**config.mk**
```make
export PLATFORM = asap7
export DESIGN_NAME = grey_counter_nbit
export DESIGN_NICKNAME = d
export VERILOG_FILES = /design/src/rtl/grey_counter_pkg.sv /design/src/rtl/grey_step_calc.sv /design/src/rtl/grey_counter_nbit.sv
export SDC_FILE = /design/constraint.sdc
export NUM_CORES = 1
export LEC_CHECK = 0
export ABC_AREA = 1
export BUFFER_PORTS_ARGS = -buffer_cell BUFx2_ASAP7_75t_R
export CORE_UTILIZATION = 45
export CORNER = TC
export CTS_BUF_LIST = BUFx4_ASAP7_75t_R BUFx8_ASAP7_75t_R
export CTS_CLUSTER_DIAMETER = 40
export DETAILED_ROUTE_END_ITERATION = 10
export GPL_TIMING_DRIVEN = 0
export PLACE_DENSITY = 0.79
export SYNTH_ARGS = -nofsm -noshare
export SYNTH_HDL_FRONTEND = slang
export SYNTH_SLANG_ARGS = --single-unit
```
**constraint.sdc**
```tcl
# times in ps, capacitances in fF
create_clock -name i_clk -period 570 [get_ports i_clk]
set_input_delay 57 -clock i_clk [delete_from_list [all_inputs] [get_ports i_clk]]
set_output_delay 57 -clock i_clk [all_outputs]
set_load 2 [all_outputs]
```
**src/rtl/grey_counter_pkg.sv**
```systemverilog
`default_nettype none
// ============================================================================
//  Module      : grey_counter_pkg
//  Description : Shared types and helpers for the Gray counter family.
//                - state_e  : stream FSM states (PRIME, RUN, DONE)
//                - bin2grey : binary-to-Gray conversion, shared with the
//                             Gray encoder/decoder blocks
//  Revision    : 1.0  initial release
// ============================================================================
package grey_counter_pkg;

  // Widest operand the shared helper accepts; callers truncate to their N.
  localparam int unsigned MAX_W = 32;

  typedef enum logic [1:0] {
    PRIME = 2'd0,
    RUN   = 2'd1,
    DONE  = 2'd2
  } state_e;

  function automatic logic [MAX_W-1:0] bin2grey(input logic [MAX_W-1:0] b);
    return b ^ (b >> 1);
  endfunction

endpackage
`default_nettype wire

```
**src/rtl/grey_step_calc.sv**
```systemverilog
`default_nettype none
// ============================================================================
//  Module      : grey_step_calc
//  Description : Combinational next-count calculator for grey_counter_nbit.
//  Ports       : i_bin        current binary count
//                i_up         1 = increment, 0 = decrement
//                i_wrap       1 = wrap at range ends, 0 = saturate
//                o_next_bin   next binary count (held when saturating)
//                o_next_grey  Gray code of o_next_bin
//                o_at_end     count sits at the endpoint in direction i_up
//                o_wrap_evt   stepping now would wrap around
//  Revision    : 1.0  initial release
// ============================================================================
module grey_step_calc
  import grey_counter_pkg::*;
#(
  parameter int N = 4
) (
  input  logic [N-1:0] i_bin,
  input  logic         i_up,
  input  logic         i_wrap,
  output logic [N-1:0] o_next_bin,
  output logic [N-1:0] o_next_grey,
  output logic         o_at_end,
  output logic         o_wrap_evt
);

  logic [MAX_W-1:0] w_bin_ext;

  always_comb begin
    o_at_end   = i_up ? (&i_bin) : ~(|i_bin);
    o_wrap_evt = o_at_end & i_wrap;

    // N-bit modulo arithmetic provides the wrap-around for free; only the
    // saturating endpoint needs an explicit hold.
    if (o_at_end && !i_wrap) begin
      o_next_bin = i_bin;
    end else if (i_up) begin
      o_next_bin = i_bin + N'(1);
    end else begin
      o_next_bin = i_bin - N'(1);
    end

    w_bin_ext          = '0;
    w_bin_ext[N-1:0]   = o_next_bin;
    o_next_grey        = N'(bin2grey(w_bin_ext));
  end

endmodule
`default_nettype wire

```
**src/rtl/grey_counter_nbit.sv**
```systemverilog
`default_nettype none
// ============================================================================
//  Module      : grey_counter_nbit
//  Description : Registered N-bit up/down counter offering each count and its
//                Gray code over a valid/ready stream; parallel load, wrap or
//                saturate, terminal-count flag and wrap pulse.
//  Ports       : i_clk, i_rst_n   clock, synchronous active-low reset
//                i_en, i_up       count enable, direction
//                i_wrap           wrap (1) or saturate (0) at range ends
//                i_load,
//                i_load_val       parallel load (priority over counting)
//                i_ready          downstream accepts current offer
//                o_valid          offer present (state RUN)
//                o_bin, o_grey    registered count and its Gray code
//                o_tc             terminal count (combinational)
//                o_wrapped        one-cycle pulse with a wrapped value
//  Revision    : 1.0  initial release
// ============================================================================
module grey_counter_nbit
  import grey_counter_pkg::*;
#(
  parameter int N = 4
) (
  input  logic         i_clk,
  input  logic         i_rst_n,
  input  logic         i_en,
  input  logic         i_up,
  input  logic         i_wrap,
  input  logic         i_load,
  input  logic [N-1:0] i_load_val,
  input  logic         i_ready,
  output logic         o_valid,
  output logic [N-1:0] o_bin,
  output logic [N-1:0] o_grey,
  output logic         o_tc,
  output logic         o_wrapped
);

  state_e         state_q, state_d;
  logic [N-1:0]   bin_q, bin_d;
  logic [N-1:0]   grey_q, grey_d;
  logic           wrapped_q, wrapped_d;

  logic [N-1:0]     step_bin, step_grey;
  logic             at_end, wrap_evt;
  logic             xfer;
  logic [MAX_W-1:0] load_ext;

  grey_step_calc #(.N(N)) u_step (
    .i_bin       (bin_q),
    .i_up        (i_up),
    .i_wrap      (i_wrap),
    .o_next_bin  (step_bin),
    .o_next_grey (step_grey),
    .o_at_end    (at_end),
    .o_wrap_evt  (wrap_evt)
  );

  always_comb begin
    o_valid = (state_q == RUN);
    xfer    = o_valid & i_ready;

    load_ext        = '0;
    load_ext[N-1:0] = i_load_val;

    state_d   = state_q;
    bin_d     = bin_q;
    grey_d    = grey_q;
    wrapped_d = 1'b0;   // pulse lasts only the cycle the wrapped value appears

    if (i_load) begin
      // Load wins in every state; a coinciding transfer is simply consumed.
      state_d = RUN;
      bin_d   = i_load_val;
      grey_d  = N'(bin2grey(load_ext));
    end else begin
      case (state_q)
        PRIME: state_d = RUN;
        RUN: begin
          if (xfer && i_en) begin
            if (at_end && !i_wrap) begin
              state_d = DONE;
            end else begin
              bin_d     = step_bin;
              grey_d    = step_grey;
              wrapped_d = wrap_evt;
            end
          end
        end
        DONE:    state_d = DONE;
        default: state_d = PRIME;
      endcase
    end
  end

  always_ff @(posedge i_clk) begin
    if (!i_rst_n) begin
      state_q   <= PRIME;
      bin_q     <= '0;
      grey_q    <= '0;
      wrapped_q <= 1'b0;
    end else begin
      state_q   <= state_d;
      bin_q     <= bin_d;
      grey_q    <= grey_d;
      wrapped_q <= wrapped_d;
    end
  end

  assign o_bin     = bin_q;
  assign o_grey    = grey_q;
  assign o_wrapped = wrapped_q;
  assign o_tc      = at_end;

endmodule
`default_nettype wire

```
-- Yosys cells after proc, flatten, opt, wreduce, memory -nomap -nowiden
Cells that the tools add are included.
Widths: inputs -> output; s select.
- add/subtract/negate cells: 2
- eq/ne operators: 7
- multiplexer cells: 15
- bitwise operators: 8
- reductions and logical operators: 13
- operators with widths (cell ; number):
    $mux 4 ; 10
    $xor 4x3->4 ; 2
    $ne 3x2->1 const B ; 2
    $pmux 2 s3 ; 1
    $reduce_or 5->1 ; 1
    $add 4x1->4 const B ; 1
    $mux 2 ; 2
    $ne 2x1->1 const B ; 2
    $not 1->1 ; 4
    $reduce_and 2->1 ; 2
    $reduce_and 4->1 ; 1
    $reduce_bool 2->1 ; 2
    $reduce_or 4->1 ; 1
    $sub 4x1->4 const B ; 1
    $reduce_and 3->1 ; 1
    $and 1x1->1 ; 2
    $eq 2x1->1 const B ; 1
    $eq 2x2->1 const B ; 1
    $logic_and 1x1->1 ; 2
    $logic_not 2->1 ; 1
    $mux 1 ; 2
    $ne 2x2->1 const B ; 1
    $reduce_or 2->1 ; 1
    $logic_not 1->1 ; 1
- flip-flop bits (word level): 11
- input port bits: 11
- output and inout bits: 11
- word-level logic and storage cells: 50

-- Depth between registers and ports, before layout
Gate-level depths: netlist of the first run.
- depth after elaboration: 10
- depth in mapped cells: 10
- gate-level depth less buffers: 9

-- Cells and area by module
A second synthesis of the first run with hierarchy kept.
- cells, all modules: 143
- area, all modules: 16.636 um^2
- modules (own cells, without submodules) (module ; instances ; cells each ; area each (um^2) ; seq. area each (um^2)):
    grey_counter_nbit ; 1 ; 86 ; 9.812 ; 3.208
    grey_step_calc ; 1 ; 57 ; 6.823 ; 0.000

-- Least setup slack after synthesis of the first run
OpenSTA, ideal clock, no wires.
- kind: register to register
- from: reg, netlist name o_grey[3]
- to: reg grey_q[3], in the netlist o_grey[3]
- setup time: 20.7 ps
- arrival time: 236.6 ps
- data required time: 549.3 ps
- path slack: 312.7 ps
- stages on the path, launching flop included: 9
- buffers on the path: 1
- period minus slack after synthesis: 257.3 ps
- cell sequence: DFFHQNx1 -> INVx2 -> NOR2x1 -> NAND3x1 -> AOI21x1 -> OA21x2 -> BUFx6f -> AO21x1 -> AOI21x1
- RTL lines (item ; line ; text):
    to (signal assigned) ; grey_counter_nbit.sv:105 ; grey_q <= grey_d;
    to (decl) ; grey_counter_nbit.sv:41 ; logic [N-1:0] grey_q, grey_d;

==> results.txt, run 1 <==
The logs give 0 for the detailed-route DRC error count and 0 for the leftover overflow at the end of global routing. Detailed placement finished with a half-perimeter wire length of 208 um. The flop and latch count out of synthesis is 10. The worst slew margin relative to its limit was 0.804. Counting along the longest clock path gives a buffer depth of 2. The run gives 0 as the number of gates given a new drive strength after cts. A synthesized cell averages 0.115 sq um.

The worst stage delay on the critical path was 74 ps. The tools report the area of all sequential standard cells as 2.92 sq um. In this run the remaining antenna-violating nets after routing total 0. In the final design database the tool counted 155 nets. After detailed routing, the average wire length per cell comes to 1.27 um. 22 I/O pins were placed. The die is 7.52 um tall.

Relative to the synthesized area, the layout overhead comes to 22.1%. The effective utilization at floorplan came out at 0.465. The number of different library cells used by synthesis comes to 27. The post-route clock period utilization was 0.502; the synthesized-area fraction occupied by and/or/nand/nor cells was 0.253. The first TritonRoute pass finished after 2 iterations. The register clock-pin slew on the reported worst setup and hold paths was 15 ps. The area share of the largest cell type after synthesis was 0.213; the area of the die was 56.5 sq um. STA classifies the critical path endpoint as an output port. The power density of the placed cells is 4560 nW/um^2. The total negative slack for setup checks was 0 ps; the global-route wire length before repair was 408 um.

The number of antenna diodes in the final layout is 0. In the routed layout, each cell is associated on average with a via count of 5.46. The post-synthesis share of cell area spent on full adders, half adders and majority gates is 0.0149. The number of buffers inserted during clock tree synthesis came out at 3. In the synthesized netlist the dominant register cell turns out to be DFFHQNx1. In this run the critical register-to-register path is captured at o_bin[1]. In this run the most critical hold path is launched from i_wrap. TritonCTS built the clock tree.

The register-to-register setup slack was 305 ps. The number of nets produced by synthesis is 131, and the static leakage is 0.0127 uW. The number of cells on the worst reg-to-reg path is 8. In this run, the number of DRC markers left after iteration 0 of detailed routing was 9. Once layout is complete, the cells apart from fillers number 182. Entering global routing, the biggest net connects 11 pins. The via count of the first global-routing pass is 991. The cell count after placement came out at 178. For the pin with the worst max-slew slack, the measured transition is 62.8 ps.

The die is 7.52 um wide. The cell type of the slowest stage on the worst timing path is DFFHQNx1. By instance count, the leading cell after synthesis is INVx1.

The path class of the lowest-slack min-delay path is in2reg. The final-report setup violation count was 0; the worst hold path stage count was 2. The final count of pins violating max slew is 0. The setup path with the least slack is of type reg2out. The path with the worst hold slack has its endpoint at o_wrapped. The XOR/XNOR share of the synthesized area works out to 0.0468. Sorting the synthesized cells by area gives the leading types as DFFHQNx1, AOI21x1, OAI21x1, INVx1, NAND2x1.

Data on the critical path is required at its endpoint by 513 ps. In the synthesized netlist, the cells that appear most often are INVx1, AOI21x1, DFFHQNx1, NAND2x1, AO21x1. The TritonCTS sink count was 10.

The cell accounting for the most synthesized area is DFFHQNx1. The number of synthesis warnings is 1. The clock tree root driver cell was BUFx4. The floorplan has 20 rows.

The tool flagged a number of max-cap violations equal to 0. Across all layers, the routed design uses 994 vias. Launching element type of the critical path: a flop.

Fraction of the mapped netlist area in compound gates: 0.320. The run gives 8.70 sq um as the multi-input gate area in the final layout. In this run the standard cell core region covers 29.5 sq um. The run gives 176 as the filler cell count in the final layout. H-tree level count: 1. Cts-stage hold buffer count: 0.

Across the VDD grid, the largest voltage drop is 3.00 mV. The logs give 3500 MHz for the maximum clock frequency and 229 ps for the arrival time of the worst setup path. Setup repair after global routing left no endpoint under its margin.

The flow ran to the end, and the final reports show no timing, DRC or antenna violations. The critical path goes through INVx2 -> NOR2x1 -> NAND3x1 -> NAND2x1 -> BUFx2. The count of buffers from port buffering came out at 19. The weighted congestion reported at the end of routability-driven placement was 0.470.

Fraction of the yosys area taken by sequential cells: 0.213. The combinational family with the most area after synthesis was compound AO/OA/AOI/OAI gates. For the aggregate routed wire length, the log shows 232 um. The post-route clock skew was 1.42 ps; the latest clock arrival within the worst-skew pair was 48 ps. After technology mapping, the gate count stands at 119.

The routed design could run at a clock period as short as 286 ps. The startpoint identified for the worst register-to-register timing path is o_bin[1]. The async set-reset flop share out of synthesis came out at 0. The number of buffers inserted by post-CTS setup repair was 0; the proportion of layout cells with a drive suffix above 1 was 0.338.

Along the worst path, the maximum fanout reaches 4. The total routing resource utilization after global routing was 0.0548. The cell area that synthesis handed to floorplanning was 13.7 sq um. The final number of hold-violating endpoints was 0.
cell families (layout without fill, tap and decap cells):
logic type / count (synthesis) / count (layout)
compound gates: 39 / 39
simple gates: 33 / 33
buf+inv: 32 / 55
flops: 10 / 10
xor+xnor: 4 / 4
fa+ha+maj: 1 / 1
routing by layer:
metal	global-route usage	wire length, um
M5	0.0169	10
M6	0	0
M3	0.113	118
M4	0.0223	15
M7	0	0
M2	0.114	88
cell type report:
cell class | count | share of cell area
Buffer | 6 | 0.0470
Multi-Input combinational cell | 77 | 0.520
Clock buffer | 4 | 0.0287
Sequential cell | 10 | 0.174
Timing Repair Buffer | 19 | 0.0828
Inverter | 26 | 0.0775
Tap cell | 40 | 0.0697
layout by cell type (no fill, tap or decap), types with 3 or more instances in the layout:
| cell | instances |
|---|---|
| INVx1 | 21 |
| BUFx2 | 21 |
| AOI21x1 | 15 |
| NAND2x1 | 10 |
| DFFHQNx1 | 10 |
| AO21x1 | 9 |
| NOR2x1 | 8 |
| OAI21x1 | 8 |
| AND2x2 | 5 |
| INVx2 | 4 |
| XOR2x2 | 3 |
| AND3x1 | 3 |
| AOI22x1 | 3 |
| BUFx4 | 3 |
worst max-delay path by stage:
stage                          from   endpoint  slack [ps]  cells past startpoint
final                     o_grey[3]       o_tc         284                      5
after global routing      o_grey[3]       o_tc         274                      5
after CTS                 o_grey[3]       o_tc         284                      5
after detailed placement   o_bin[1]   o_bin[2]         300                      7
after global placement    o_grey[3]   o_bin[2]         303                      8
after floorplan           o_grey[3]  o_grey[3]         313                      8
through the flow:
step	cell area [sq um]	total power, uW	utilization	worst slack, ps	hold slack [ps]
3_5_place_dp	16.3	54.4	0.552	300	53.5
2_1_floorplan	13.7	49.0	-	313	51.4
5_1_grt	16.7	79.0	0.568	274	35.0
4_1_cts	16.7	76.9	0.568	284	34.1
3_3_place_gp	16.3	54.0	0.552	303	52.9
6_report	16.7	76.3	0.568	284	34.6
sequential cells by signal (all words and copies together), names as in the netlist:
register   flops
o_wrapped      1
state_q        2
o_bin          3
o_grey         4
critical path, delay by kind of cell, from the launching register on:
family        cells  cell delay, ps
buf+inv           2              46
flops             1              74
simple gates      3              60
power by group:
group	internal, uW	switching [uW]
registers	22.6	1.29
logic	12.8	16.8
clock network	15.3	7.50
(Power assumes the default switching activity.)
==> run 2: changes to the inputs <==
--- a/config.mk
+++ b/config.mk
@@ -13,7 +13,7 @@
 export CTS_CLUSTER_DIAMETER = 40
 export DETAILED_ROUTE_END_ITERATION = 10
 export GPL_TIMING_DRIVEN = 0
-export PLACE_DENSITY = 0.79
+export PLACE_DENSITY = 0.81
 export SYNTH_ARGS = -nofsm -noshare
 export SYNTH_HDL_FRONTEND = slang
 export SYNTH_SLANG_ARGS = --single-unit
==> constraint.sdc (replaced) <==
# times in ps, capacitances in fF
create_clock -name i_clk -period 240 [get_ports i_clk]
set_input_delay 24 -clock i_clk [delete_from_list [all_inputs] [get_ports i_clk]]
set_output_delay 24 -clock i_clk [all_outputs]
set_load 2 [all_outputs]
==> results.txt, run 2 (same netlist as run 1, synthesis figures left out) <==
The proportion of layout cells with a drive suffix above 1 came out at 0.445. The tools report the share of the core filled with cells in the final layout as 0.624. The tools report the DRC violation total after the first TritonRoute iteration as 31. Setup repair after global routing could not meet its margin everywhere. The effective utilization at floorplan was 0.465; the horizontal die dimension was 7.52 um.

The logs give 0 for the number of nets with antenna violations after routing and 29.5 sq um for the area of the core. Using the TritonRoute via totals, the vias-per-cell ratio works out to 5.39. The final layout contains routed wiring with a total length of 262 um.

The sum of internal, switching and leakage power was 179 uW; the max capacitance violation total was 0. TritonCTS built the clock tree. Y dimension of the die: 7.52 um. Dividing total power by cell area gives a power density of 9730 nW/um^2.

The static leakage is 0.0157 uW. The worst hold path passes through 2 cells. The routed wire length on M3 was 132 um. The total routing resource utilization after global routing was 0.0612; the maximum clock frequency was 3990 MHz. Via count of the first global-routing pass: 1,080. The required time of the critical path is 275 ps, and the largest net degree at the start of global routing is 11.

The clock tree root driver cell was BUFx4. The detailed-route DRC error count is 0. The post-route clock period utilization came out at 1.04. By startpoint and endpoint, the worst setup path is classified as reg2reg. Global-route wire length before repair: 446 um. The worst hold path belongs to the class in2reg. The register clock-pin slew on the reported worst setup and hold paths is 15 ps. For the combinational power share, the log shows 0.466. The worst stage delay on the critical path was 73 ps. Internal power comes to 116 uW. The filler cell count in the final layout was 165; the final number of hold-violating endpoints was 0. The iteration count of the initial detailed-routing pass came out at 2. The logs give 56.5 sq um for the area of the die and 1 for the H-tree level count.

Summed over all layers, the global routing overflow is 0. The run gives 20 as the floorplan row count. The HPWL after detailed placement is 199 um. The actual transition at the worst max-transition pin works out to 64.6 ps. The element type at the critical path end is a flop.

The most frequent cell on the critical path was OAI21x1. For the worst setup path, the data arrival time is 286 ps. 22 I/O pins were placed. The clock drives 10 sinks. The worst slew margin relative to its limit was 0.798. For the number of buffers inserted during clock tree synthesis, the log shows 3.

The wire length on M2 was 96 um. The run finished, with violations left. At the end of routability-driven placement, the weighted congestion stood at 0.471. For the final database, setup skew stands at 1.39 ps. The checks that failed: setup timing. The final count of pins violating max slew came out at 0. The clock power share is 0.216.

The count of cells in the finished layout, fillers not included, comes to 195. The area growth from synthesis to layout is 34.2%. The final layout contains 169 nets. The worst-case IR drop observed on VDD is 5.63 mV. The top cell types in the final layout, fill and taps aside, are INVx1, BUFx2, AOI21x1, BUFx3, AO21x1. Buffers placed on the I/O ports in this run total 19. The mean routed wirelength per cell is 1.34 um, and the antenna diode count is 0.

The final-report setup violation count was 6. The routed design uses 21 um of M4 wire. Including well taps, the total number of placed cells is 178. Summing over every cut layer, the via total after detailed routing is 1,051. The clock period minus final worst setup slack works out to 250 ps.

For the buffer depth of the longest clock path, the log shows 2. For the fraction of power consumed by sequential logic, the log shows 0.318. The register with the most flip-flops in the layout has 4 of them. The worst setup margin was -10.5 ps; the switching part of the total power was 0.353.

The tools report the latest clock arrival within the worst-skew pair as 47 ps. The cell type of the slowest stage on the worst timing path is DFFHQNx2. The signal on the critical path passes through BUFx6f -> XOR2x2 -> NAND2x1 -> OAI21x1 -> AND2x2 -> BUFx3 -> OAI21x1 -> OAI21x1 -> AOI21x1. The tools report the switching component of the power as 63.0 uW. The launching element type of the critical path is a flop. Of all nets on the critical path, the largest fanout is 4. For the worst flop-to-flop path, the logic depth is 9.
[run 2: path summary, 6_finish.rpt]
kind | end | slack, ps | start
hold / removal | o_wrapped | 2 | i_wrap
setup reg to reg | o_grey[2] | -10 | o_bin[1]
hold reg to reg | o_grey[0] | 54 | o_grey[0]
setup / recovery | o_grey[2] | -10 | o_bin[1]
[run 2: layout make-up]
type	instances	area, sq um	area share
buffer	5	0.700	0.0381
clock buffer	3	0.306	0.0167
inverter	26	1.37	0.0745
multi-input combinational	77	8.95	0.487
sequential	10	2.95	0.160
tap	40	1.17	0.0634
timing repair buffer	34	2.95	0.160
[run 2: per-stage QoR]
step | TNS (ps) | worst slack [ps] | hold slack, ps | instance area [sq um]
after global placement | -129 | -23.3 | 52.5 | 16.3
after CTS | -54.9 | -11.6 | 1.63 | 18.0
after floorplan | -82.6 | -17.3 | 30.8 | 13.7
after global routing | -107 | -20.3 | 1.81 | 18.4
after detailed placement | -146 | -25.6 | 53.0 | 16.3
final | -35.0 | -10.5 | 1.80 | 18.4
[run 2: worst max-delay path: cells and delay by family, from the launching register on]
kind,cells,cell delay [ps]
AND/OR/NAND/NOR,2,38
XOR/XNOR,1,28
buffers and inverters,2,45
AO/OA/AOI/OAI,4,55
flip-flops,1,73
[run 2: layer usage]
| metal | vias up | track usage | part of all wire |
|---|---|---|---|
| M3 | 47 | 0.125 | 0.50 |
| M1 | 448 | - | - |
| M6 | 0 | 0 | 0 |
| M7 | - | 0 | 0 |
| M4 | 14 | 0.0208 | 0.080 |
| M5 | 0 | 0.0308 | 0.046 |
| M2 | 542 | 0.122 | 0.37 |
[run 2: what timing repair did]
| action | in CTS | in global routing |
|---|---|---|
| resized for setup | 12 | 3 |
| pin swaps | 20 | 15 |
| hold endpoints to repair | 0 | 0 |
| setup buffers | 11 | 4 |
| hold buffers | 0 | 0 |
| cloned | 0 | 0 |
| endpoints found under the setup margin | 9 | 9 |
[run 2: power groups by stage]
stage          Clock [uW]  Combinational, uW  Sequential (uW)
6_report             38.6               83.3             56.9
4_1_cts              38.8               80.2             56.9
5_1_grt              41.1               87.3             57.1
3_5_place_dp            0               70.7             58.3
3_3_place_gp            0               70.1             58.2
2_1_floorplan           0               58.5             57.9
==> run 3: changes to the inputs <==
--- a/config.mk
+++ b/config.mk
@@ -13,6 +13,7 @@
 export CTS_CLUSTER_DIAMETER = 40
 export DETAILED_ROUTE_END_ITERATION = 10
 export GPL_TIMING_DRIVEN = 0
+export MAX_ROUTING_LAYER = M5
 export PLACE_DENSITY = 0.81
 export SYNTH_ARGS = -nofsm -noshare
 export SYNTH_HDL_FRONTEND = slang
==> results.txt, run 3 (same netlist as run 1, synthesis figures left out) <==
The run finished, with violations left. The checks that failed: setup timing. Aggregate routed wire length: 262 um. Once placement completed, the tool counted placed cells totaling 178. The switching part of the total power is 0.352. The weighted congestion reported at the end of routability-driven placement is 0.517.

Summing over every cut layer, the via total after detailed routing is 1,055. Arrival time of the worst setup path: 286 ps. The logs give 0 for the final count of pins violating max slew and 169 for the layout net count.

The number of antenna diodes in the final layout is 0. The post-route clock period utilization works out to 1.04. The path class of the tightest hold or removal check is in2reg.

The combinational power share was 0.466; the TritonCTS sink count was 10. The power density of the placed cells was 9730 nW/um^2; the placed wire-length estimate was 199 um. With fillers left out, the area of the finished cells amounts to 18.4 sq um.

In this run the core area contains 20 standard-cell rows. The tools report the global routing M3 resource utilization as 0.125. After the first detailed-routing iteration, the DRC count stood at 26. In this run the deepest clock path goes through 2 buffers. The via count of the first global-routing pass was 1,071.

The maximum fanout along the worst path came out at 4. The fraction of power consumed by sequential logic was 0.318; the max capacitance violation total was 0. The logs give 0.465 for the effective utilization at floorplan and 1 for the H-tree level count. The global-route M4 utilization was 0.0144. For flop-to-flop paths, the worst setup slack is -10 ps.

For this design the top-level I/O count stands at 22. STA classifies the critical path startpoint as a flop. The tools report the required time of the critical path as 275 ps. The y dimension of the die was 7.52 um.

The total routing resource utilization after global routing is 0.0797, and the number of nets with antenna violations after routing is 0. The worst setup margin is -10.4 ps, and the static leakage is 0.0157 uW. The number of clock buffers added by TritonCTS is 3. Measured along the x axis, the die boundary spans 7.52 um.

The register clock-pin slew on the reported worst setup and hold paths was 15 ps. For the leftover overflow at the end of global routing, the log shows 0. Summed over all nets, the switching power comes to 63.0 uW. The largest net degree at the start of global routing was 11; the final-report setup violation count was 6.

In the layout the commonest cells are INVx1, BUFx2, AOI21x1, BUFx3, AO21x1. The tools report the area of the core as 29.5 sq um. The first global-routing pass estimated 449 um of wire.

For the total cell area at the placement stage, the log shows 16.3 sq um. The logs give 0.798 for the worst slew margin relative to its limit and 0 for the detailed-route DRC error count. The finished layout holds 195 standard cells, fillers aside. Final number of hold-violating endpoints: 0. The number of flip-flops in the largest register came out at 4.

Setup repair after global routing could not meet its margin everywhere. The clock power share was 0.216; the number of vias per cell after detailed routing was 5.41. The worst path in the final design needs a cycle of 250 ps, including I/O delays and setup. The clock reaches the later pin of the worst-skew pair after 47 ps. Maximum clock frequency: 3990 MHz.

The worst-case IR drop observed on VDD is 5.62 mV. The run gives 0.129 as the M2 routing resource usage after global routing. The area growth from synthesis to final layout works out to 34.2%. TritonCTS built the clock tree. Global-route layer with the greatest usage: M2. The proportion of layout cells with a drive suffix above 1 was 0.445. The critical path is of the reg2reg type.

At the placement stage, the worst setup path has a slack of -25.7 ps. CTS placed an instance of BUFx4 at the clock tree root. Element type at the critical path end: a flop. In this run the tool buffered the top-level ports with 19 buffer cells. On the final layout, the worst clock skew is 1.31 ps.

For the design internal power, the log shows 116 uW. The logs give 2 for the iteration count of the initial detailed-routing pass and 56.5 sq um for the area of the die. For the pin with the worst max-slew slack, the measured transition is 64.7 ps. Dividing the detail-routed wire length by the instance count gives 1.34 um.
## run 3: cell counts in the layout (fill, tap and decap cells not counted)
No cell type changed its count.
## run 3: repair_timing
action                     4_1_cts  5_1_grt
pin swaps                       20       15
hold buffers                     0        0
gates resized for setup         12        3
setup buffers                   11        4
hold endpoints to repair         0        0
setup endpoints to repair        9        9
## run 3: area by class of cell
class	instances	area [sq um]
well taps	40	1.17
fillers	165	11.1
multi-input cells	77	8.95
clock buffers	3	0.306
flip-flops and latches	10	2.95
repair buffers	34	2.95
inverters	26	1.37
plain buffers	5	0.700
## run 3: worst paths after layout
kind / start / to / depth (start not counted)
worst max-delay path: o_bin[1] / o_grey[2] / 9
worst max register to register: o_bin[1] / o_grey[2] / 9
worst min register to register: o_grey[0] / o_grey[0] / 1
worst min-delay path: i_wrap / o_wrapped / 2
## run 3: per-layer routing
layer / vias to the layer above / wire [um]
M1: 448 / -
M2: 549 / 101
M3: 44 / 131
M4: 14 / 15
M5: 0 / 13
M6: 0 / 0
M7: - / 0
## run 3: power by group through the flow
stage	combinational, uW	sequential [uW]	clock, uW
2_1_floorplan	58.5	57.9	0
5_1_grt	87.3	57.1	41.1
4_1_cts	80.2	56.9	38.8
3_5_place_dp	70.7	58.3	0
6_report	83.3	56.9	38.6
3_3_place_gp	70.1	58.2	0
## run 3: worst max-delay path, stage by stage, from the launching register on
cell and delay (ps):
DFFHQNx2 72, BUFx6f 26, XOR2x2 28, NAND2x1 12
OAI21x1 15, AND2x2 26, BUFx3 19, OAI21x1 14
OAI21x1 14, AOI21x1 12
## run 3: through the flow
stage,power (uW),TNS [ps],util,hold WS [ps]
final,179,-34.4,0.624,1.78
after global placement,128,-129,0.552,52.6
after global routing,185,-108,0.624,1.82
after floorplan,116,-82.6,-,30.8
after detailed placement,129,-146,0.552,53.0
after CTS,176,-55.4,0.610,1.62
